### src/rtl/score_disp_pkg.sv
// Shared constants, FSM state type and the double-dabble adjust step for the
// score display controller.
package score_disp_pkg;

  // Active-low segment codes, bit order gfedcba.
  localparam logic [6:0] SEG_0     = 7'b1000000;
  localparam logic [6:0] SEG_1     = 7'b1111001;
  localparam logic [6:0] SEG_2     = 7'b0100100;
  localparam logic [6:0] SEG_3     = 7'b0110000;
  localparam logic [6:0] SEG_4     = 7'b0011001;
  localparam logic [6:0] SEG_5     = 7'b0010010;
  localparam logic [6:0] SEG_6     = 7'b0000010;
  localparam logic [6:0] SEG_7     = 7'b1111000;
  localparam logic [6:0] SEG_8     = 7'b0000000;
  localparam logic [6:0] SEG_9     = 7'b0010000;
  localparam logic [6:0] SEG_BLANK = 7'b1111111;

  localparam logic CH_A = 1'b0;
  localparam logic CH_B = 1'b1;

  typedef enum logic [1:0] {
    ST_IDLE   = 2'd0,
    ST_SHIFT  = 2'd1,
    ST_UPDATE = 2'd2
  } state_t;

  // Add 3 to every BCD nibble that is 5 or more, ahead of the next left shift.
  function automatic logic [11:0] dd_adjust(input logic [11:0] bcd);
    logic [11:0] res;
    res = bcd;
    for (int i = 0; i < 3; i++) begin
      if (bcd[i*4 +: 4] >= 4'd5) begin
        res[i*4 +: 4] = bcd[i*4 +: 4] + 4'd3;
      end
    end
    return res;
  endfunction

endpackage

### src/rtl/score_display_ctrl_seg7.sv
// Combinational BCD digit to active-low seven-segment decoder with a blank
// override; codes 10..15 also show blank.
module bcd_to_seg7
  import score_disp_pkg::*;
(
  input  logic [3:0] digit,
  input  logic       blank,
  output logic [6:0] seg
);

  always_comb begin
    seg = SEG_BLANK;
    if (!blank) begin
      case (digit)
        4'd0:    seg = SEG_0;
        4'd1:    seg = SEG_1;
        4'd2:    seg = SEG_2;
        4'd3:    seg = SEG_3;
        4'd4:    seg = SEG_4;
        4'd5:    seg = SEG_5;
        4'd6:    seg = SEG_6;
        4'd7:    seg = SEG_7;
        4'd8:    seg = SEG_8;
        4'd9:    seg = SEG_9;
        default: seg = SEG_BLANK;
      endcase
    end
  end

endmodule

### src/rtl/score_display_ctrl.sv
// Two-channel score converter: round-robin arbitration onto one sequential
// double-dabble engine, results latched per channel as BCD and segment codes.
module score_display_ctrl
  import score_disp_pkg::*;
#(
  parameter int SAT_VAL  = 999,
  parameter int BIN_W    = 10,
  parameter bit BLANK_LZ = 1'b0
) (
  input  logic        clk,
  input  logic        rst_n,
  input  logic        req_a,
  input  logic [15:0] val_a,
  output logic        ack_a,
  input  logic        req_b,
  input  logic [15:0] val_b,
  output logic        ack_b,
  output logic        busy,
  output logic        done,
  output logic        done_ch,
  output logic [11:0] bcd_a,
  output logic [11:0] bcd_b,
  output logic        sat_a,
  output logic        sat_b,
  output logic [6:0]  seg_a_h,
  output logic [6:0]  seg_a_t,
  output logic [6:0]  seg_a_o,
  output logic [6:0]  seg_b_h,
  output logic [6:0]  seg_b_t,
  output logic [6:0]  seg_b_o
);

  // Handshake: req_x is a level held with a stable val_x until ack_x; ack_x is
  // a one-cycle pulse in the cycle after the capture edge. A req_x still high
  // when the engine next returns to IDLE counts as a new request.

  localparam int               CNT_W    = $clog2(BIN_W + 1);
  localparam logic [CNT_W-1:0] CNT_LAST = CNT_W'(BIN_W - 1);
  localparam logic [15:0]      SAT16    = 16'(SAT_VAL);

  state_t           state;
  state_t           state_next;
  logic [BIN_W-1:0] shift_reg;
  logic [11:0]      bcd_acc;
  logic [11:0]      bcd_adj;
  logic [CNT_W-1:0] cnt;
  logic             cur_ch;
  logic             cur_sat;
  logic             rr_ptr;
  logic             grant;
  logic             grant_ch;
  logic [15:0]      val_sel;
  logic             val_over;
  logic [BIN_W-1:0] val_cap;
  logic             blank_h;
  logic             blank_t;
  logic [6:0]       dec_h;
  logic [6:0]       dec_t;
  logic [6:0]       dec_o;

  assign busy     = (state != ST_IDLE);
  assign val_sel  = (grant_ch == CH_B) ? val_b : val_a;
  assign val_over = (val_sel > SAT16);
  assign val_cap  = val_over ? SAT16[BIN_W-1:0] : val_sel[BIN_W-1:0];
  assign bcd_adj  = dd_adjust(bcd_acc);

  always_ff @(posedge clk or negedge rst_n) begin
    if (!rst_n) begin
      state <= ST_IDLE;
    end else begin
      state <= state_next;
    end
  end

  // rr_ptr names the channel that wins when both requesters are waiting.
  always_comb begin
    state_next = state;
    grant      = 1'b0;
    grant_ch   = CH_A;
    case (state)
      ST_IDLE: begin
        if (req_a || req_b) begin
          grant      = 1'b1;
          state_next = ST_SHIFT;
          if (req_a && req_b) begin
            grant_ch = rr_ptr;
          end else begin
            grant_ch = req_b ? CH_B : CH_A;
          end
        end
      end
      ST_SHIFT: begin
        if (cnt == CNT_LAST) begin
          state_next = ST_UPDATE;
        end
      end
      ST_UPDATE: state_next = ST_IDLE;
      default:   state_next = ST_IDLE;
    endcase
  end

  always_ff @(posedge clk or negedge rst_n) begin
    if (!rst_n) begin
      shift_reg <= '0;
      bcd_acc   <= '0;
      cnt       <= '0;
      cur_ch    <= CH_A;
      cur_sat   <= 1'b0;
      ack_a     <= 1'b0;
      ack_b     <= 1'b0;
    end else begin
      ack_a <= grant && (grant_ch == CH_A);
      ack_b <= grant && (grant_ch == CH_B);
      if (grant) begin
        shift_reg <= val_cap;
        bcd_acc   <= '0;
        cnt       <= '0;
        cur_ch    <= grant_ch;
        cur_sat   <= val_over;
      end else if (state == ST_SHIFT) begin
        bcd_acc   <= {bcd_adj[10:0], shift_reg[BIN_W-1]};
        shift_reg <= shift_reg << 1;
        cnt       <= cnt + 1'b1;
      end
    end
  end

  // Leading-zero blanking only affects the segment codes, never the BCD.
  assign blank_h = BLANK_LZ && (bcd_acc[11:8] == 4'd0);
  assign blank_t = blank_h && (bcd_acc[7:4] == 4'd0);

  bcd_to_seg7 u_seg_h (.digit(bcd_acc[11:8]), .blank(blank_h), .seg(dec_h));
  bcd_to_seg7 u_seg_t (.digit(bcd_acc[7:4]),  .blank(blank_t), .seg(dec_t));
  bcd_to_seg7 u_seg_o (.digit(bcd_acc[3:0]),  .blank(1'b0),    .seg(dec_o));

  always_ff @(posedge clk or negedge rst_n) begin
    if (!rst_n) begin
      done    <= 1'b0;
      done_ch <= CH_A;
      rr_ptr  <= CH_A;
      bcd_a   <= '0;
      bcd_b   <= '0;
      sat_a   <= 1'b0;
      sat_b   <= 1'b0;
      seg_a_h <= SEG_0;
      seg_a_t <= SEG_0;
      seg_a_o <= SEG_0;
      seg_b_h <= SEG_0;
      seg_b_t <= SEG_0;
      seg_b_o <= SEG_0;
    end else begin
      done <= 1'b0;
      if (state == ST_UPDATE) begin
        done    <= 1'b1;
        done_ch <= cur_ch;
        rr_ptr  <= ~cur_ch;
        if (cur_ch == CH_A) begin
          bcd_a   <= bcd_acc;
          sat_a   <= cur_sat;
          seg_a_h <= dec_h;
          seg_a_t <= dec_t;
          seg_a_o <= dec_o;
        end else begin
          bcd_b   <= bcd_acc;
          sat_b   <= cur_sat;
          seg_b_h <= dec_h;
          seg_b_t <= dec_t;
          seg_b_o <= dec_o;
        end
      end
    end
  end

endmodule

### config.mk
export PLATFORM = asap7
export DESIGN_NAME = score_display_ctrl
export DESIGN_NICKNAME = d
export VERILOG_FILES = /design/src/rtl/score_disp_pkg.sv /design/src/rtl/score_display_ctrl_seg7.sv /design/src/rtl/score_display_ctrl.sv
export SDC_FILE = /design/constraint.sdc
export NUM_CORES = 1
export LEC_CHECK = 0
export BUFFER_PORTS_ARGS = -buffer_cell BUFx2_ASAP7_75t_R
export CORE_AREA = 1 1 12.9 13.1
export CORNER = WC
export DETAILED_ROUTE_END_ITERATION = 6
export DIE_AREA = 0 0 13.9 14.1
export PLACE_DENSITY = 0.83
export SLEW_MARGIN = 20
export SYNTH_ARGS = -nofsm -noshare
export SYNTH_HDL_FRONTEND = slang
export SYNTH_SLANG_ARGS = --single-unit
### constraint.sdc
# times in ps, capacitances in fF
create_clock -name clk -period 480 [get_ports clk]
set_input_delay 48 -clock clk [delete_from_list [all_inputs] [get_ports clk]]
set_output_delay 48 -clock clk [all_outputs]
set_load 10 [all_outputs]
==> run_results.csv, run 1 <==
group,metric,value,unit
power_and_ir_drop,irDropWorstVdd,3100,uV
layout,layout_commonest_cell,"BUFx2",
sta,period_share,0.9468,
place,portBuffers,108,
power_and_ir_drop,power.density,11540,nW/um^2
floorplan,start_util,0.5636,
sta,skew,6.108,ps
route,wl_per_cell,1.785,um
sta,rsz0062_at_grt,"false",
layout,layout.nets,818,
route,drt_wl_total,1562,um
global_routing,grt_pass1_wl,2511,um
clocking,postCtsSetupRepairBufs,0,
clocking,clk_pin_slew,40,ps
synth,synth_area,79.18,sq um
power_and_ir_drop,power_frac_seq,0.306,
hold_path,worstHoldPathType,"in2async",
power_and_ir_drop,p_int,0.5724,mW
synth,ys_types,29,
global_routing,grt_max_degree,66,
global_routing,grt_pass1_vias,5444,
layout,reg.largest.list,"bcd_a (12), bcd_acc (12), bcd_b (12)",
sta,timing.fmax,2200,MHz
layout,nFillCells,746,
synth,ys_ff_latch,103,
power_and_ir_drop,swShare,0.4799,
floorplan,fp.dieArea,196.0,sq um
power_and_ir_drop,pwr-share-comb,0.599,
setup_path,end_kind,"flop",
sta,hold_violations,0,
setup_path,path_class,"reg2reg",
setup_path,worstPathCellList,"AND2x4 > INVx3 > OR3x1 > INVx1 > OR4x1 > AO221x2 > OAI22x1",
sta,setup_violations,0,
sta,period_needed,454.4,ps
setup_path,path_max_fanout,9,
setup_path,r2r.worst_path.cells,7,
synth,yosysSeqAreaShare,0.4931,
synth,synthTopCellsByArea,"DFFASRHQNx1 (49%), OA21x2 (9.5%), NAND2x1 (7.7%)",
place,dp.cells,855,
layout,drive_above_1_share,0.3609,
setup_path,rr_startpoint,"state[1]$_DFFE_PN0P_",
power_and_ir_drop,p_clk_frac,0.095,
sta,whs,7.305,ps
setup_path,path_delay_family,"simple AND/OR/NAND/NOR gates",
clocking,clock-sinks,103,
sta,worst_pin_slew,192.8,ps
floorplan,coreArea,140.5,sq um
global_routing,grt_usage,0.09830,
floorplan,pin_count,109,
place,place.gp.congestion,0.5584,
synth,synth.largest_area_cell,"DFFASRHQNx1",
sta,fin_setup_tns,0,ps
layout,layout.cells.non_filler,875,
setup_path,rrSetupSlack,26,ps
floorplan,die_y,14.10,um
synth,yosysWarnings,1,
route,drt_iter0_markers,180,
clocking,cts_buffers,9,
outcome,outcome,"finished clean",
clocking,clk_latency,95,ps
flow_run,maxCapViolCount,0,
route,drc,0,
setup_path,rr_endpoint,"shift_reg[4]$_DFFE_PN0P_",
synth,syn_inst,572,
setup_path,worst-path-buf-inv,2,
route,ant_nets,0,
setup_path,worstPathRequired,543,ps
layout,antennaDiodeCount,0,
power_and_ir_drop,p_sw,0.5292,mW
clocking,cts-root-buf,"BUFx4",
setup_path,crit_slowest_cell,"DFFASRHQNx1",
sta,slew_viol_final,0,
place,hpwlAfterDp,1180,um
setup_path,startpoint_type,"flop",
route,viasPerCell,6.560,
setup_path,arrival,517,ps
layout,area_delta_synth_final,20.66,%
power_and_ir_drop,p_leak,1002,nW
clocking,cts_tree,"built",
layout,utilization,0.6801,
floorplan,row_count,44,
route,drt-pass1-iter-count,4,
route,dr_total_vias,5740,
global_routing,overflow,0,
sta,slew_headroom,0.3975,
setup_path,cpPeakStageDelay,105,ps
synth,syn_area_per_cell,0.1384,sq um
floorplan,die_width,13.90,um
layout,final_cell_mix,"BUFx2 (134), DFFASRHQNx1 (103), TIEHIx1 (103)",
clocking,htreeDepth,3,
clocking,clock_path_buffers,2,
synth,synth_top_area_frac,0.4931,
[worst register-to-register path: cells and delay by family (launching register included)]
family / cells / stage delay (ps)
AO/OA/AOI/OAI: 2 / 112
buffers and inverters: 2 / 42
flip-flops: 1 / 105
AND/OR/NAND/NOR: 3 / 163
[how the worst max path moves through the flow]
stage | startpoint | endpoint | slack (ps) | cells past startpoint
2_1_floorplan | state[1]$_DFFE_PN0P_ | shift_reg[3]$_DFFE_PN0P_ | 26 | 8
3_3_place_gp | state[0]$_DFFE_PN0P_ | shift_reg[9]$_DFFE_PN0P_ | 27 | 7
3_5_place_dp | state[1]$_DFFE_PN0P_ | shift_reg[9]$_DFFE_PN0P_ | 17 | 7
4_1_cts | state[1]$_DFFE_PN0P_ | shift_reg[9]$_DFFE_PN0P_ | 15 | 7
5_1_grt | state[1]$_DFFE_PN0P_ | shift_reg[4]$_DFFE_PN0P_ | 15 | 7
6_report | state[1]$_DFFE_PN0P_ | shift_reg[4]$_DFFE_PN0P_ | 26 | 7
[area by class of cell]
class / count / area (sq um) / area share
clock buffer: 16 / 1.633 / 0.01709
inverter: 94 / 4.141 / 0.04334
multi-input combinational: 333 / 32.89 / 0.3443
sequential: 103 / 39.05 / 0.4087
tap: 88 / 2.566 / 0.02686
tie: 103 / 4.505 / 0.04715
timing repair buffer: 138 / 10.76 / 0.1126
[power by group through the flow]
| stage | combinational [mW] | sequential, mW | clock [mW] |
|---|---|---|---|
| after detailed placement | 0.659 | 0.343 | 0 |
| after global routing | 0.685 | 0.342 | 0.112 |
| after CTS | 0.661 | 0.337 | 0.106 |
| after global placement | 0.651 | 0.341 | 0 |
| after floorplan | 0.570 | 0.323 | 0 |
| final | 0.661 | 0.338 | 0.104 |
[kinds of logic after synthesis]
| family | count (synthesis) | synth area share |
|---|---|---|
| AOI/OAI and AO/OA | 173 | 0.2294 |
| other | 1 | 0.0005524 |
| and+or+nand+nor | 155 | 0.1757 |
| buffers and inverters | 135 | 0.09114 |
| xor gates and xnor gates | 5 | 0.01013 |
| DFF | 103 | 0.4931 |
[per-layer routing]
| metal | GRT usage | up-vias | wire length, um |
|---|---|---|---|
| M2 | 0.2100 | 3133 | 527 |
| M6 | 0 | 0 | 0 |
| M7 | 0 | - | 0 |
| M3 | 0.2027 | 367 | 792 |
| M1 | - | 2161 | - |
| M4 | 0.02894 | 79 | 156 |
| M5 | 0.04093 | 0 | 87 |
[timing repair]
item / 4_1_cts / 5_1_grt
endpoints found under the setup margin: 0 / 3
gates resized for setup: 0 / 1
endpoints found under the hold margin: 3 / 24
hold buffers: 1 / 1
[synth_stat cells, drive strengths merged]
cell type,number
OR2,10
AOI21,12
OR3,13
OA22,5
AND5,1
TIEHI,1
OR4,5
XNOR2,3
NAND2,70
AND3,19
OA21,74
NOR2,8
OAI21,7
AO221,3
OAI22,10
BUF,41
NAND3,2
INV,94
DFFASRHQN,103
AO21,50
AND2,24
XOR2,2
AND4,3
OA211,10
AO32,2
[stage by stage]
stage | power (mW) | cell area [sq um] | worst slack (ps)
6_report | 1.103 | 95.54 | 25.56
3_5_place_dp | 1.002 | 93.22 | 16.83
3_3_place_gp | 0.9925 | 93.22 | 26.92
2_1_floorplan | 0.8936 | 83.65 | 25.84
5_1_grt | 1.139 | 95.54 | 14.92
4_1_cts | 1.104 | 94.93 | 15.08
Power figures use the tool's default switching activity.
==> run 2, diff against run 1 <==
--- a/config.mk
+++ b/config.mk
@@ -10,7 +10,8 @@
 export CORNER = WC
 export DETAILED_ROUTE_END_ITERATION = 6
 export DIE_AREA = 0 0 13.9 14.1
-export PLACE_DENSITY = 0.83
+export PLACE_DENSITY = 0.8
+export REMOVE_ABC_BUFFERS = 1
 export SLEW_MARGIN = 20
 export SYNTH_ARGS = -nofsm -noshare
 export SYNTH_HDL_FRONTEND = slang
==> run 2 against run 1 <==
Effect of this change: register-to-register slack improved by 4 ps; largest power group unchanged; highest routed layer unchanged; maximum frequency rose by 0.82%; worst setup slack improved by 3.7 ps; flip-flop and latch count did not move; clock-buffer cell count fell by 2; global-route usage fell by 0.27 points; critical endpoint is now shift_reg[8]$_DFFE_PN0P_; cell count did not move; design area fell by 0.34%; sequential power barely moved; total power barely moved; non-clock buffer count did not move.
==> run_results.csv, run 2 (synthesis results as in run 1) <==
group,metric,value,unit
outcome,outcome,"finished clean",
power_and_ir_drop,pwr-share-comb,0.593,
power_and_ir_drop,power_frac_seq,0.307,
setup_path,rrSetupSlack,29,ps
route,viasPerCell,6.438,
floorplan,coreArea,140.5,sq um
layout,area_delta_synth_final,20.25,%
sta,whs,5.763,ps
layout,design_area,95.22,sq um
clocking,cts-root-buf,"BUFx4",
layout,layout.nets,818,
route,dr_total_vias,5633,
place,portBuffers,108,
hold_path,worstHoldPathType,"in2reg",
route,drc,0,
clocking,cts_buffers,9,
power_and_ir_drop,total_power,1.102,mW
place,place.gp.congestion,0.5523,
sta,hold_violations,0,
setup_path,arrival,519,ps
layout,layout_commonest_cell,"BUFx2",
setup_path,path_class,"reg2reg",
power_and_ir_drop,irDropWorstVdd,2853,uV
global_routing,grt_usage,0.09556,
setup_path,worstPathRequired,548,ps
layout,drive_above_1_share,0.3609,
floorplan,die_width,13.90,um
power_and_ir_drop,p_sw,0.5253,mW
floorplan,die_y,14.10,um
floorplan,fp.dieArea,196.0,sq um
clocking,clk_latency,98,ps
route,wl_m4,147,um
sta,slew_viol_final,0,
clocking,clock_path_buffers,2,
floorplan,pin_count,109,
global_routing,grt_max_degree,54,
sta,timing.fmax,2219,MHz
place,hpwlAfterDp,1104,um
clocking,htreeDepth,3,
layout,antennaDiodeCount,0,
layout,utilization,0.6778,
floorplan,start_util,0.5636,
clocking,clk_pin_slew,41,ps
setup_path,end_kind,"flop",
route,m2_length,512,um
global_routing,grt_pass1_wl,2456,um
sta,slew_headroom,0.3593,
layout,nFillCells,778,
power_and_ir_drop,swShare,0.4766,
route,drt_wl_total,1485,um
layout,reg.largest.list,"bcd_a (12), bcd_acc (12), bcd_b (12)",
sta,period_share,0.9390,
setup_path,path_max_fanout,10,
power_and_ir_drop,p_clk_frac,0.100,
route,dr.max_layer_used,"M5",
route,drt-pass1-iter-count,6,
global_routing,grt_pass1_vias,5435,
clocking,cts_tree,"built",
sta,rsz0062_at_grt,"false",
route,wl_per_cell,1.697,um
floorplan,row_count,44,
sta,worst_pin_slew,205.0,ps
sta,skew,6.938,ps
clocking,postCtsSetupRepairBufs,0,
route,routed-wl-m3,770,um
route,ant_nets,0,
layout,final_cell_mix,"BUFx2 (132), DFFASRHQNx1 (103), TIEHIx1 (103)",
flow_run,maxCapViolCount,0,
sta,setup_violations,0,
place,place_area,93.37,sq um
route,drt_iter0_markers,157,
sta,period_needed,450.7,ps
clocking,clock-sinks,103,
power_and_ir_drop,p_leak,993.1,nW
sta,fin_setup_tns,0,ps
global_routing,overflow,0,
setup_path,startpoint_type,"flop",
power_and_ir_drop,p_int,0.5760,mW
power_and_ir_drop,power.density,11580,nW/um^2
## run 2: cell count changes in the layout (fill, tap and decap cells not counted)
cell	previous run	this run
BUFx3	2	4
INVx3	1	3
BUFx6f	3	1
BUFx10	0	1
BUFx12f	2	0
BUFx2	134	132
BUFx5	1	2
## run 2: repair_timing
| action | in CTS | in global routing |
|---|---|---|
| endpoints found under the setup margin | 0 | 9 |
| resized for setup | 0 | 1 |
| hold buffers | 1 | 0 |
| endpoints found under the hold margin | 44 | 0 |
## run 2: path summary, 6_finish.rpt
check / start / endpoint / depth (start not counted)
worst min register to register: seg_a_h[4]$_DFFE_PN0P_ / seg_a_h[4]$_DFFE_PN0P_ / 1
max in group asynchronous: rst_n / shift_reg[8]$_DFFE_PN0P_ / 3
worst min-delay path: req_b / ack_a$_DFF_PN0_ / 3
min in group asynchronous: rst_n / seg_b_t[3]$_DFFE_PN0P_ / 2
worst max register to register: state[0]$_DFFE_PN0P_ / shift_reg[8]$_DFFE_PN0P_ / 7
worst max-delay path: state[0]$_DFFE_PN0P_ / shift_reg[8]$_DFFE_PN0P_ / 7
## run 2: critical path, cell delays in order, from the launching register on
cell and delay (ps):
DFFASRHQNx1 98, AND2x4 42, INVx3 12, OR3x1 67, INVx1 29, BUFx2 51, AO221x2 74, OA22x2 46
## run 2: layer usage
metal,GRT usage,vias to the layer above
M1,-,2161
M2,0.2002,3086
M3,0.1993,327
M4,0.03521,59
M5,0.03322,0
M6,0,0
M7,0,-
## run 2: area by class of cell
class / count / area, sq um / share of cell area
flip-flops and latches: 103 / 39.05 / 0.4100
inverters: 94 / 4.141 / 0.04348
tie cells: 103 / 4.505 / 0.04731
well taps: 88 / 2.566 / 0.02695
repair buffers: 138 / 10.31 / 0.1083
clock buffers: 14 / 1.618 / 0.01700
clock inverters: 2 / 0.1458 / 0.001531
multi-input cells: 333 / 32.89 / 0.3454
## run 2: per-stage QoR
step                setup slack, ps  instances
finish                        29.27        875
global route                  8.926        875
CTS                           5.019        875
detailed placement            11.27        858
global placement              21.84        858
floorplan                    -157.6        633
## run 2: power by group through the flow
| stage | clock network (mW) | registers [mW] | logic (mW) |
|---|---|---|---|
| 6_report | 0.110 | 0.338 | 0.654 |
| 5_1_grt | 0.118 | 0.343 | 0.679 |
| 4_1_cts | 0.112 | 0.338 | 0.656 |
| 3_5_place_dp | 0 | 0.344 | 0.653 |
| 3_3_place_gp | 0 | 0.342 | 0.646 |
| 2_1_floorplan | 0 | 0.349 | 0.528 |
==> run 3, diff against run 2 <==
==> constraint.sdc (replaced) <==
# times in ps, capacitances in fF
create_clock -name clk -period 480 [get_ports clk]
set_input_delay 24 -clock clk [delete_from_list [all_inputs] [get_ports clk]]
set_output_delay 24 -clock clk [all_outputs]
set_load 10 [all_outputs]
==> run 3 against run 2 <==
Effect of this change: clock skew grew 0.38 ps; worst hold slack worse by 2.2 ps; clock power is essentially flat; design area grew 0.90%; worst setup slack lost 10 ps; via count rose by 1.4%; non-clock buffer count increased by 11; largest power group unchanged.
==> run_results.csv, run 3 (synthesis results as in run 1) <==
group,metric,value,unit
outcome,outcome,"finished clean",
power_and_ir_drop,p_clk_frac,0.097,
sta,worst_pin_slew,198.0,ps
floorplan,die_y,14.10,um
route,drt_iter0_markers,111,
clocking,cts-root-buf,"BUFx4",
setup_path,startpoint,"state[1]$_DFFE_PN0P_",
route,viasPerCell,6.456,
setup_path,worstPathRequired,544,ps
power_and_ir_drop,power.density,11450,nW/um^2
power_and_ir_drop,p_int,0.5733,mW
clocking,clock_path_buffers,2,
setup_path,critPathCapture,"shift_reg[3]$_DFFE_PN0P_",
floorplan,die_width,13.90,um
layout,layout_commonest_cell,"BUFx2",
layout,final_cell_mix,"BUFx2 (140), DFFASRHQNx1 (103), TIEHIx1 (103)",
floorplan,row_count,44,
power_and_ir_drop,irDropWorstVdd,2890,uV
sta,skew,7.318,ps
sta,period_share,0.9602,
layout,layout.nets,829,
clocking,clk_latency,98,ps
setup_path,end_kind,"flop",
setup_path,rrSetupSlack,19,ps
clocking,htreeDepth,3,
sta,rsz0062_at_grt,"false",
place,place.gp.congestion,0.5225,
route,drt-pass1-iter-count,5,
setup_path,arrival,525,ps
global_routing,grt_pass1_vias,5398,
power_and_ir_drop,swShare,0.4782,
setup_path,startpoint_type,"flop",
sta,slew_headroom,0.3811,
layout,antennaDiodeCount,0,
sta,slew_viol_final,0,
global_routing,grt_usage,0.09895,
setup_path,r2r.worst_path.cells,7,
clocking,postCtsSetupRepairBufs,0,
global_routing,grt_pass1_wl,2510,um
power_and_ir_drop,power_frac_seq,0.309,
floorplan,pin_count,109,
route,drc,0,
sta,period_needed,460.9,ps
sta,hold_violations,0,
clocking,cts_tree,"built",
layout,area_delta_synth_final,21.34,%
place,hpwlAfterDp,1100,um
power_and_ir_drop,p_leak,1010,nW
place,portBuffers,108,
sta,setup_violations,0,
setup_path,rr_startpoint,"state[1]$_DFFE_PN0P_",
sta,final.setup.worst_slack,19.10,ps
route,ant_nets,0,
hold_path,worstHoldPathType,"in2reg",
floorplan,start_util,0.5636,
route,dr_total_vias,5714,
layout,multi_input_area,32.89,sq um
power_and_ir_drop,pwr-share-comb,0.594,
setup_path,path_class,"reg2reg",
global_routing,overflow,0,
setup_path,rr_endpoint,"shift_reg[3]$_DFFE_PN0P_",
clocking,cts_buffers,9,
floorplan,fp.dieArea,196.0,sq um
sta,timing.fmax,2170,MHz
power_and_ir_drop,p_sw,0.5263,mW
layout,reg.largest.list,"bcd_a (12), bcd_acc (12), bcd_b (12)",
floorplan,coreArea,140.5,sq um
place,dp_slack,10.99,ps
clocking,clk_pin_slew,43,ps
layout,drive_above_1_share,0.3689,
setup_path,path_max_fanout,9,
flow_run,maxCapViolCount,0,
clocking,clock-sinks,103,
global_routing,grt_max_degree,45,
sta,whs,3.594,ps
route,wl_per_cell,1.731,um
route,drt_wl_total,1532,um
layout,seqCellArea,39.05,sq um
layout,nFillCells,734,
==> run 3: cell count changes in the layout (fill, tap and decap cells not counted), sizes merged <==
cell and change:
BUF +10
==> run 3: worst min path at each step <==
stage | from | end | slack (ps) | depth (start not counted)
floorplan | rst_n | seg_a_h[6]$_DFFE_PN1P_ | -19 | 0
finish | val_b[4] | shift_reg[4]$_DFFE_PN0P_ | 4 | 5
global route | val_b[4] | shift_reg[4]$_DFFE_PN0P_ | 0.2 | 5
detailed placement | rst_n | seg_a_t[5]$_DFFE_PN0P_ | 78 | 1
CTS | val_b[4] | shift_reg[4]$_DFFE_PN0P_ | 0.5 | 5
global placement | rst_n | seg_a_t[5]$_DFFE_PN0P_ | 74 | 1
==> run 3: routing by layer <==
layer	wire, um	up-vias	global-route usage
M4	158	66	0.03035
M5	71	0	0.04158
M1	-	2182	-
M3	780	351	0.2095
M6	0	0	0
M2	522	3115	0.2030
M7	0	-	0
==> run 3: worst max-delay path, cell delays in order (launching register included) <==
cell	delay [ps]
DFFASRHQNx1	106
AND2x4	47
INVx3	12
OR3x1	50
INVx1	30
OR4x1	69
AO221x2	81
OAI22x1	30
==> run 3: repair_timing <==
action                                 CTS  global route
endpoints found under the hold margin   56             0
hold buffers                            14             0
setup endpoints to repair                0             8
==> run 3: power groups by stage <==
stage                     clock network (mW)  registers [mW]  logic (mW)
after global placement                     0           0.344       0.643
after detailed placement                   0           0.346       0.650
after CTS                              0.108           0.340       0.655
final                                  0.107           0.340       0.653
after global routing                   0.113           0.345       0.678
after floorplan                            0           0.349       0.528
==> run 3: per-stage QoR <==
| stage | util | setup TNS (ps) | power (mW) | instance area [sq um] | std cells |
|---|---|---|---|---|---|
| 6_report | 0.6839 | 0 | 1.101 | 96.08 | 885 |
| 5_1_grt | 0.6839 | 0 | 1.137 | 96.08 | 885 |
| 4_1_cts | 0.6838 | 0 | 1.103 | 96.07 | 885 |
| 3_3_place_gp | 0.6644 | 0 | 0.9866 | 93.34 | 856 |
| 3_5_place_dp | 0.6644 | 0 | 0.9955 | 93.34 | 856 |
| 2_1_floorplan | - | -9022 | 0.8774 | 80.57 | 633 |
==> run 3: area by class of cell <==
cell class	instances	area share
Sequential cell	103	0.4064
Multi-Input combinational cell	333	0.3423
Timing Repair Buffer	149	0.1176
Tie cell	103	0.04689
Inverter	94	0.04310
Tap cell	88	0.02671
Clock buffer	13	0.01533
Clock inverter	2	0.001669
